<file path="config.mk">
export PLATFORM = asap7
export DESIGN_NAME = imem_arbiter
export DESIGN_NICKNAME = d
export VERILOG_FILES = /design/src/rtl/imem_pkg.sv /design/src/rtl/imem_grant.sv /design/src/rtl/imem_arbiter.sv
export SDC_FILE = /design/constraint.sdc
export NUM_CORES = 1
export LEC_CHECK = 0
export ABC_AREA = 0
export BUFFER_PORTS_ARGS = -buffer_cell BUFx2_ASAP7_75t_R
export CORE_UTILIZATION = 32
export CORNER = TC
export DETAILED_ROUTE_END_ITERATION = 8
export PLACE_DENSITY_LB_ADDON = 0.25
export SKIP_LAST_GASP = 1
export SLEW_MARGIN = 5
export SYNTH_ARGS = -nofsm -noshare
export SYNTH_HDL_FRONTEND = slang
export SYNTH_SLANG_ARGS = --single-unit
</file>
<file path="constraint.sdc">
# times in ps, capacitances in fF
create_clock -name clk -period 550 [get_ports clk]
set_clock_uncertainty 15 [all_clocks]
set_input_delay 110 -clock clk [delete_from_list [all_inputs] [get_ports clk]]
set_output_delay 110 -clock clk [all_outputs]
set_load 2 [all_outputs]
</file>
<file path="src/rtl/imem_pkg.sv">
// Shared constants for the instruction-memory arbiter: FSM state encoding,
// requester IDs, default RAM depth, response bundle and an alignment helper.
package imem_pkg;

  localparam int DEFAULT_DEPTH = 1024;

  localparam logic [0:0] ST_BOOT = 1'b0;
  localparam logic [0:0] ST_RUN  = 1'b1;

  localparam logic REQ_FETCH = 1'b0;
  localparam logic REQ_LOAD  = 1'b1;

  typedef struct packed {
    logic pend;
    logic err;
    logic wr;
  } rsp_t;

  function automatic logic misaligned(input logic [1:0] lo);
    return lo != 2'b00;
  endfunction

endpackage

</file>
<file path="src/rtl/imem_grant.sv">
// Pure grant selection for the instruction-memory port.
// Ports: state, f_req, l_req, starve (or last with IMEM_ARB_RR_EN) -> f_gnt, l_gnt.
module imem_grant
  import imem_pkg::*;
(
  input  logic [0:0] state,
  input  logic       f_req,
  input  logic       l_req,
`ifdef IMEM_ARB_RR_EN
  input  logic       last,
`else
  input  logic       starve,
`endif
  output logic       f_gnt,
  output logic       l_gnt
);

  logic load_wins;

`ifdef IMEM_ARB_RR_EN
  assign load_wins = (last == REQ_FETCH);
`else
  assign load_wins = starve;
`endif

  always_comb begin
    f_gnt = 1'b0;
    l_gnt = 1'b0;
    unique case (1'b1)
      (state == ST_BOOT): begin
        l_gnt = l_req;
      end
      (state == ST_RUN && f_req && l_req): begin
        l_gnt = load_wins;
        f_gnt = !load_wins;
      end
      default: begin
        f_gnt = f_req;
        l_gnt = l_req;
      end
    endcase
  end

endmodule

</file>
<file path="src/rtl/imem_arbiter.sv">
// Single-port IMEM controller: arbitrates fetch vs loader, 1-cycle responses.
// Ports: clk, rst (async low), boot_release/boot_done, f_*, l_*, m_*. Macro: IMEM_ARB_RR_EN.
module imem_arbiter
  import imem_pkg::*;
#(
  parameter int ADDR_W     = 32,
  parameter int DATA_W     = 32,
  parameter int DEPTH      = DEFAULT_DEPTH,
  parameter int STARVE_MAX = 8
) (
  input  logic                     clk,
  input  logic                     rst,
  input  logic                     boot_release,
  output logic                     boot_done,
  input  logic                     f_req,
  input  logic [ADDR_W-1:0]        f_addr,
  output logic                     f_gnt,
  output logic                     f_rvalid,
  output logic [DATA_W-1:0]        f_rdata,
  output logic                     f_err,
  input  logic                     l_req,
  input  logic                     l_we,
  input  logic [ADDR_W-1:0]        l_addr,
  input  logic [DATA_W-1:0]        l_wdata,
  output logic                     l_gnt,
  output logic                     l_rvalid,
  output logic [DATA_W-1:0]        l_rdata,
  output logic                     l_err,
  output logic                     m_en,
  output logic                     m_we,
  output logic [$clog2(DEPTH)-1:0] m_addr,
  output logic [DATA_W-1:0]        m_wdata,
  input  logic [DATA_W-1:0]        m_rdata
);

  localparam int AW = $clog2(DEPTH);

  logic [0:0]    state;
  logic          f_rq;
  logic          l_rq;
  logic          f_mis;
  logic          l_mis;
  logic          f_acc;
  logic          l_acc;
  logic [AW-1:0] f_idx;
  logic [AW-1:0] l_idx;
  rsp_t          f_rsp;
  rsp_t          l_rsp;

  // Requests are masked while reset is held so every output sits at its
  // reset value even if a requester keeps driving.
  assign f_rq = f_req & rst;
  assign l_rq = l_req & rst;

  assign f_mis = misaligned(f_addr[1:0]);
  assign l_mis = misaligned(l_addr[1:0]);
  assign f_idx = f_addr[AW+1:2];
  assign l_idx = l_addr[AW+1:2];

`ifdef IMEM_ARB_RR_EN
  logic ptr;

  imem_grant u_grant (
    .state (state),
    .f_req (f_rq),
    .l_req (l_rq),
    .last  (ptr),
    .f_gnt (f_gnt),
    .l_gnt (l_gnt)
  );

  always_ff @(posedge clk or negedge rst) begin
    if (!rst) begin
      ptr <= REQ_FETCH;
    end else if (l_gnt) begin
      ptr <= REQ_LOAD;
    end else if (f_gnt) begin
      ptr <= REQ_FETCH;
    end
  end
`else
  localparam int CW = $clog2(STARVE_MAX + 1);
  localparam logic [CW-1:0] CMAX = CW'(STARVE_MAX);

  logic [CW-1:0] cnt;
  logic          starve;

  assign starve = (cnt == CMAX);

  imem_grant u_grant (
    .state  (state),
    .f_req  (f_rq),
    .l_req  (l_rq),
    .starve (starve),
    .f_gnt  (f_gnt),
    .l_gnt  (l_gnt)
  );

  always_ff @(posedge clk or negedge rst) begin
    if (!rst) begin
      cnt <= '0;
    end else if (l_gnt) begin
      cnt <= '0;
    end else if (l_rq && !starve) begin
      cnt <= cnt + 1'b1;
    end
  end
`endif

  // Misaligned requests are granted but never touch the RAM.
  assign f_acc   = f_gnt & !f_mis;
  assign l_acc   = l_gnt & !l_mis;
  assign m_en    = f_acc | l_acc;
  assign m_we    = l_acc & l_we;
  assign m_addr  = f_acc ? f_idx : (l_acc ? l_idx : '0);
  assign m_wdata = m_we ? l_wdata : '0;

  assign boot_done = (state == ST_RUN);

  always_ff @(posedge clk or negedge rst) begin
    if (!rst) begin
      state <= ST_BOOT;
    end else if (state == ST_BOOT && boot_release) begin
      state <= ST_RUN;
    end
  end

  always_ff @(posedge clk or negedge rst) begin
    if (!rst) begin
      f_rsp <= '0;
      l_rsp <= '0;
    end else begin
      f_rsp <= '{pend: f_gnt, err: f_mis, wr: 1'b0};
      l_rsp <= '{pend: l_gnt, err: l_mis, wr: l_we};
    end
  end

  assign f_rvalid = f_rsp.pend;
  assign f_err    = f_rsp.pend & f_rsp.err;
  assign f_rdata  = (f_rsp.pend && !f_rsp.err) ? m_rdata : '0;

  assign l_rvalid = l_rsp.pend;
  assign l_err    = l_rsp.pend & l_rsp.err;
  assign l_rdata  = (l_rsp.pend && !l_rsp.err && !l_rsp.wr)
                    ? m_rdata : '0;

  // Upper address bits are ignored: addresses wrap modulo DEPTH words.
  logic unused;
  assign unused = ^{f_addr[ADDR_W-1:AW+2],
                    l_addr[ADDR_W-1:AW+2],
                    f_rsp.wr};

endmodule

</file>
==> flow_summary.json, run 1 <==
{
  "vias": 2459,
  "power.switching_mw": 0.0240,
  "ys_seq_elements": 10,
  "yosysWarnings": 1,
  "drc": 0,
  "p_comb_frac": 0.430,
  "grt_max_degree": 35,
  "min_period_ps": 473,
  "worstPathArrival_ps": 348,
  "dp_hpwl_um": 684,
  "status": "completed",
  "io_buffers": 208,
  "synth_area_leader_cell": "DFFASRHQNx1",
  "p_seq_frac": 0.296,
  "worst_slack_ps": 77.5,
  "cp-start-kind": "input pin",
  "r2r_setup_slack_ps": 308,
  "fmax_mhz": 2120,
  "gp_congestion": 0.596,
  "dieWidth_um": 9.59,
  "tightest_slew_ps": 222,
  "hold_viol_final": 0,
  "diodes": 0,
  "synthDominantCellAreaShare": 0.205,
  "grt_first_pass_wirelength_um": 1150,
  "reg2reg_from": "cnt[1]",
  "total_power_mw": 0.0696,
  "ys_types": 23,
  "avgSynthCellArea_sq_um": 0.110,
  "dp_slack_ps": 80.4,
  "cts_root_buf": "BUFx2",
  "grt_pass1_vias": 2445,
  "rsz0062_at_grt": "false",
  "routed_wl_um": 800,
  "postLayoutCoreUtil": 0.625,
  "hold_buffers": 0,
  "power_frac_clock": 0.274,
  "track_usage": 0.0988,
  "dieHeight_um": 9.59,
  "coreArea_sq_um": 55.1,
  "worstPathRequired_ps": 425,
  "synth_area_leaders": "DFFASRHQNx1, AND3x2, AND2x2, AND3x1, BUFx2",
  "cts_tree": "built",
  "syn_inst": 168,
  "yosysSeqAreaShare": 0.205,
  "htreeDepth": 1,
  "initial_core_util": 0.335,
  "ctsLongestPathBuffers": 2,
  "via_per_inst": 5.77,
  "switching_share": 0.345,
  "setup_viol": 0,
  "r2r-end": "cnt[0]",
  "irDropWorstVdd_v": 0.000708,
  "worst_hold_path_type": "input pin to async pin",
  "relSlewSlack": 0.308,
  "max-cap-violations": 0,
  "fin_crit_sh": 0.859,
  "leakagePower_nw": 38.4,
  "end_kind": "output pin",
  "drive_gt1_frac": 0.790,
  "cp_max_fo": 28,
  "syn_area_sq_um": 18.5,
  "clkSinkCount": 10,
  "clk_latency_ps": 40,
  "power_density_nw_per_um2": 2020,
  "wl_per_cell_um": 1.88,
  "worst_r2r_path_depth": 4,
  "setup_tns_ps": 0,
  "power.internal_mw": 0.0456,
  "rows": 27,
  "cts_resized": 0,
  "clk_pin_slew_ps": 20,
  "numCtsBuffers": 3,
  "ant_nets": 0,
  "overflow": 0,
  "area_growth_pct": 86.7,
  "drt-pass1-iter-count": 4,
  "final_nets": 507,
  "n_fill_cell": 333,
  "io_pins": 249,
  "crit_type": "input pin to output pin",
  "die-area_sq_um": 92.0,
  "cts_setup_buffers": 0,
  "report.final.slew_viol_count": 0,
  "drtIter0Drc": 54
}
[metrics by stage]
stage               hold slack, ps  cell area (sq um)  std cells
floorplan                     56.5               18.9        177
global placement              59.6               34.1        422
detailed placement            59.6               34.1        422
CTS                           54.2               34.5        426
global route                  55.0               34.5        426
finish                        53.0               34.5        426
[state kept, by name, indices dropped and copies added (netlist names)]
signal / count
boot_done: 1
cnt: 4
f_rsp: 1
f_rvalid: 1
l_rsp: 2
l_rvalid: 1
[cells in the mapped netlist]
cell,instances
AND2x2,36
AND3x1,36
AND3x2,32
AND4x2,1
AO21x1,3
AO32x1,4
AO32x2,6
AOI21x1,1
BUFx2,13
BUFx3,2
BUFx6f,4
DFFASRHQNx1,10
INVx1,6
NAND2x1,2
NAND2x2,1
NOR2x1,3
OAI21x1,1
OR2x2,2
OR3x1,1
OR4x1,1
OR4x2,1
TIEHIx1,1
XOR2x2,1
[critical path: stages]
cell and delay (ps):
BUFx2 36, NAND2x2 21, OR4x1 48, AOI21x1 17, BUFx3 43, AO32x2 42, BUFx2 22
[cell families (layout without fill, tap and decap cells)]
group | Yosys count | in the layout | share of synthesized area
other | 1 | 10 | 0.00237
buffers and inverters | 25 | 220 | 0.107
and+or+nand+nor | 116 | 116 | 0.582
xor gates and xnor gates | 1 | 1 | 0.00869
AOI/OAI and AO/OA | 15 | 15 | 0.0948
DFF | 10 | 10 | 0.205
[routing by layer]
metal,wire length (um),vias up,GRT usage
M7,0,-,0
M3,269,256,0.152
M4,198,68,0.0944
M5,74,0,0.0557
M6,0,0,0
M1,-,985,-
M2,259,1150,0.196
[area by class of cell]
type | instances | area (sq um) | area share
tie | 10 | 0.437 | 0.0127
tap | 54 | 1.57 | 0.0457
timing repair buffer | 210 | 15.3 | 0.445
inverter | 6 | 0.262 | 0.00762
sequential | 10 | 3.79 | 0.110
clock buffer | 4 | 0.394 | 0.0114
multi-input combinational | 132 | 12.7 | 0.367
[power by group through the flow]
stage          Combinational, mW  Clock, mW  Sequential, mW
2_1_floorplan             0.0145          0          0.0199
3_3_place_gp              0.0296          0          0.0209
3_5_place_dp              0.0299          0          0.0210
4_1_cts                   0.0300     0.0192          0.0206
5_1_grt                   0.0313     0.0199          0.0208
6_report                  0.0299     0.0190          0.0206
[worst max-delay path by stage]
stage               from           to  slack [ps]
floorplan            rst  m_wdata[10]         159
global placement     rst    m_addr[6]          81
detailed placement   rst    m_addr[4]          80
CTS                  rst    m_addr[4]          80
global route         rst    m_addr[4]          68
finish               rst    m_addr[4]          77
[cell usage in the layout, fill, tap and decap left out, types with 2 or more instances in the layout]
cell	count
BUFx2	211
AND2x2	36
AND3x1	36
AND3x2	32
DFFASRHQNx1	10
TIEHIx1	10
INVx1	6
AO32x2	6
AO32x1	4
AO21x1	3
NOR2x1	3
NAND2x1	2
OR2x2	2
BUFx3	2
(Power assumes the default switching activity.)
==> run 2, diff against run 1 <==
- CORE_UTILIZATION: 32 -> 30
- clock period: 550 -> 490 ps (I/O delays scaled with it)
==> flow_summary.json, run 2 (synthesized netlist as in run 1, its figures left out) <==
{
  "multiInputGateArea_sq_um": 12.7,
  "drt-pass1-iter-count": 4,
  "wl_m3_um": 296,
  "drtIter0Drc": 66,
  "ctsLongestPathBuffers": 2,
  "worst_hold_path_type": "input pin to async pin",
  "area_growth_pct": 88.2,
  "die-area_sq_um": 96.9,
  "fmax_mhz": 2280,
  "largest_reg_flops": 4,
  "worstPathArrival_ps": 325,
  "grt_max_degree": 45,
  "grt_pass1_vias": 2411,
  "setup_viol": 0,
  "drive_gt1_frac": 0.791,
  "leakagePower_nw": 38.8,
  "dp_hpwl_um": 645,
  "hold_buffers": 0,
  "layout.area.seq_sq_um": 3.79,
  "drc": 0,
  "vias": 2564,
  "track_usage": 0.0895,
  "clk_latency_ps": 39,
  "overflow": 0,
  "setup_tns_ps": 0,
  "wl_per_cell_um": 1.75,
  "final_common_cell": "BUFx2",
  "wl_m4_um": 141,
  "min_period_ps": 438,
  "cp_max_fo": 44,
  "initial_core_util": 0.314,
  "htreeDepth": 1,
  "status": "completed",
  "coreArea_sq_um": 58.8,
  "cts_resized": 0,
  "diodes": 0,
  "cts_setup_buffers": 0,
  "tightest_slew_ps": 113,
  "max_flop_register": "cnt",
  "fin_crit_sh": 0.894,
  "power_density_nw_per_um2": 2240,
  "crit_type": "input pin to output pin",
  "final_nets": 509,
  "cts_root_buf": "BUFx2",
  "rsz0062_at_grt": "false",
  "cts_tree": "built",
  "largestRegisters": "cnt x4, l_rsp x2",
  "ant_nets": 0,
  "cp-start-kind": "input pin",
  "dieWidth_um": 9.84,
  "worstPathRequired_ps": 377,
  "m2_length_um": 244,
  "io_buffers": 208,
  "report.final.slew_viol_count": 0,
  "mostFrequentLayoutCells": "BUFx2, AND2x2, AND3x1",
  "irDropWorstVdd_v": 0.000675,
  "numCtsBuffers": 3,
  "total_power_mw": 0.0779,
  "hold_viol_final": 0,
  "grt_first_pass_wirelength_um": 1140,
  "dieHeight_um": 9.84,
  "end_kind": "output pin",
  "gp_congestion": 0.593,
  "rows": 28,
  "clkSinkCount": 10,
  "routed_wl_um": 753,
  "io_pins": 249,
  "relSlewSlack": 0.648,
  "n_fill_cell": 351,
  "clk_pin_slew_ps": 19,
  "max-cap-violations": 0,
  "via_per_inst": 5.96
}
## run 2: area by class of cell
cell class,instances,area share
multi-input combinational,132,0.364
tie,10,0.0126
timing repair buffer,212,0.448
inverter,6,0.00755
clock buffer,4,0.0113
sequential,10,0.109
tap,56,0.0470
## run 2: power by group
part	internal (mW)	switching, mW
sequential	0.0200	0.00198
clock	0.0130	0.00808
combinational	0.0184	0.0164
total	0.0514	0.0265
## run 2: worst max-delay path, stage by stage
cell and delay (ps):
BUFx2 37, NAND2x2 21, OR4x1 49, AOI21x1 17
BUFx6f 34, AO32x2 40, BUFx2 22
## run 2: routing by layer
layer / part of all wire / GRT usage
M2: 0.32 / 0.180
M3: 0.39 / 0.149
M4: 0.19 / 0.0678
M5: 0.092 / 0.0494
M6: 0 / 0
M7: 0 / 0
## run 2: path summary, 6_finish.rpt
| check | start | to | slack (ps) | cells past startpoint |
|---|---|---|---|---|
| worst min register to register | cnt[2] | cnt[2] | 59 | 2 |
| max in group asynchronous | rst | cnt[1] | 398 | 1 |
| min in group clk | cnt[2] | cnt[2] | 59 | 2 |
| worst max-delay path | rst | m_addr[3] | 52 | 7 |
| worst max register to register | cnt[1] | cnt[0] | 248 | 4 |
| worst min-delay path | rst | cnt[3] | 44 | 1 |
## run 2: per-stage QoR
step | util | instance area (sq um) | hold WS (ps) | cells | setup slack [ps]
after global placement | 0.584 | 34.4 | 59.3 | 426 | 55.0
after floorplan | - | 18.9 | 56.5 | 177 | 123
final | 0.591 | 34.7 | 43.7 | 430 | 52.1
after CTS | 0.591 | 34.7 | 43.1 | 430 | 52.5
after global routing | 0.591 | 34.7 | 42.0 | 430 | 42.1
after detailed placement | 0.584 | 34.4 | 61.0 | 426 | 52.8
==> run 3, diff against run 2 <==
- REMOVE_ABC_BUFFERS: unset -> 1
==> flow_summary.json, run 3 (synthesized netlist as in run 1, its figures left out) <==
{
  "dp.cells": 426,
  "leakagePower_nw": 38.6,
  "cts_setup_buffers": 0,
  "vias": 2541,
  "grt_pass1_vias": 2352,
  "largest_reg_flops": 4,
  "max-cap-violations": 0,
  "total_power_mw": 0.0706,
  "min_period_ps": 439,
  "rsz0062_at_grt": "false",
  "cp_max_fo": 44,
  "wl_per_cell_um": 1.89,
  "setup_viol": 0,
  "io_buffers": 208,
  "setup_tns_ps": 0,
  "crit_top_cell": "BUFx2",
  "routed_wl_um": 811,
  "relSlewSlack": 0.644,
  "reg2reg_from": "cnt[1]",
  "irDropWorstVdd_v": 0.000821,
  "postLayoutCoreUtil": 0.588,
  "coreArea_sq_um": 58.8,
  "cp-start-kind": "input pin",
  "worst_hold_path_type": "input pin to async pin",
  "cpPeakStageDelay_ps": 48,
  "crit_type": "input pin to output pin",
  "drive_gt1_frac": 0.791,
  "cts_root_buf": "BUFx2",
  "critPathSlowestCell": "OR4x1",
  "dp_slack_ps": 55.9,
  "crit_family": "buffers and inverters",
  "drtIter0Drc": 32,
  "final-instance-count-excl-fill": 429,
  "initial_core_util": 0.314,
  "worstPathArrival_ps": 326,
  "largestRegisters": "cnt x4, l_rsp x2",
  "hold_viol_final": 0,
  "clk_latency_ps": 38,
  "dieWidth_um": 9.84,
  "tightest_slew_ps": 114,
  "worst_slack_ps": 51.2,
  "crit_end": "m_addr[4]",
  "fin_crit_sh": 0.895,
  "overflow": 0,
  "io_pins": 249,
  "power_density_nw_per_um2": 2040,
  "dieHeight_um": 9.84,
  "worst_r2r_path_depth": 4,
  "end_kind": "output pin",
  "grt_max_degree": 45,
  "path_depth": 7,
  "max_flop_register": "cnt",
  "ctsLongestPathBuffers": 2,
  "status": "completed",
  "dp_hpwl_um": 692,
  "diodes": 0,
  "cts_tree": "built",
  "cts_resized": 0,
  "hold_buffers": 0,
  "fmax_mhz": 2280,
  "rows": 28,
  "crit_start": "rst",
  "gp_congestion": 0.609,
  "drc": 0,
  "grt_first_pass_wirelength_um": 1220,
  "cp_cell_sequence": "BUFx2 -> NAND2x2 -> OR4x1 -> AOI21x1 -> BUFx6f -> AO32x2 -> BUFx2",
  "crit_buf_inv": 3,
  "track_usage": 0.0960,
  "final_common_cell": "BUFx2",
  "n_fill_cell": 348,
  "final_nets": 509,
  "r2r_setup_slack_ps": 250,
  "ant_nets": 0,
  "worstPathRequired_ps": 377,
  "die-area_sq_um": 96.9,
  "r2r-end": "cnt[0]",
  "mostFrequentLayoutCells": "BUFx2, AND2x2, AND3x1",
  "drt-pass1-iter-count": 4,
  "report.final.slew_viol_count": 0,
  "numCtsBuffers": 3,
  "clkSinkCount": 10,
  "via_per_inst": 5.92,
  "htreeDepth": 1,
  "clk_pin_slew_ps": 19,
  "area_growth_pct": 87.3
}
==> run 3: cell types whose count changed in the layout (fill, tap and decap cells not counted) <==
cell | previous run | this run
BUFx8 | 1 | 0
==> run 3: worst min path at each step <==
| stage | to | from | depth (start not counted) |
|---|---|---|---|
| 2_1_floorplan | cnt[2] | cnt[2] | 2 |
| 4_1_cts | cnt[0] | rst | 1 |
| 3_5_place_dp | cnt[2] | cnt[2] | 2 |
| 5_1_grt | boot_done | rst | 1 |
| 6_report | cnt[0] | rst | 1 |
| 3_3_place_gp | cnt[2] | cnt[2] | 2 |
==> run 3: worst reg2reg max path, stage delays in order, from the launching register on <==
cell and delay (ps):
DFFASRHQNx1 76, NAND2x1 23, OR4x1 27, AND4x2 58
AO21x1 24
==> run 3: routing by layer <==
layer  global-route usage  vias up  wire length (um)
M1                      -      988                 -
M2                  0.208     1216               282
M3                  0.150      276               302
M4                 0.0891       61               186
M5                 0.0312        0                40
M6                      0        0                 0
M7                      0        -                 0
==> run 3: cell type report <==
type                            instances  area [sq um]  area share
Tie cell                               10         0.437      0.0127
Multi-Input combinational cell        132          12.7       0.366
Tap cell                               56          1.63      0.0472
Clock buffer                            3         0.219     0.00633
Inverter                                6         0.262     0.00759
Timing Repair Buffer                  212          15.6       0.450
Sequential cell                        10          3.79       0.110
==> run 3: per-stage QoR <==
step / instance area (sq um) / hold WS, ps
after floorplan: 17.1 / 56.5
after global placement: 34.4 / 59.4
after detailed placement: 34.4 / 60.1
after CTS: 34.6 / 44.0
after global routing: 34.6 / 43.2
final: 34.6 / 44.2
==> run 3: power by group <==
group	internal (mW)	switching, mW
combinational	0.0184	0.0165
sequential	0.0200	0.00201
clock	0.00630	0.00733
total	0.0447	0.0259
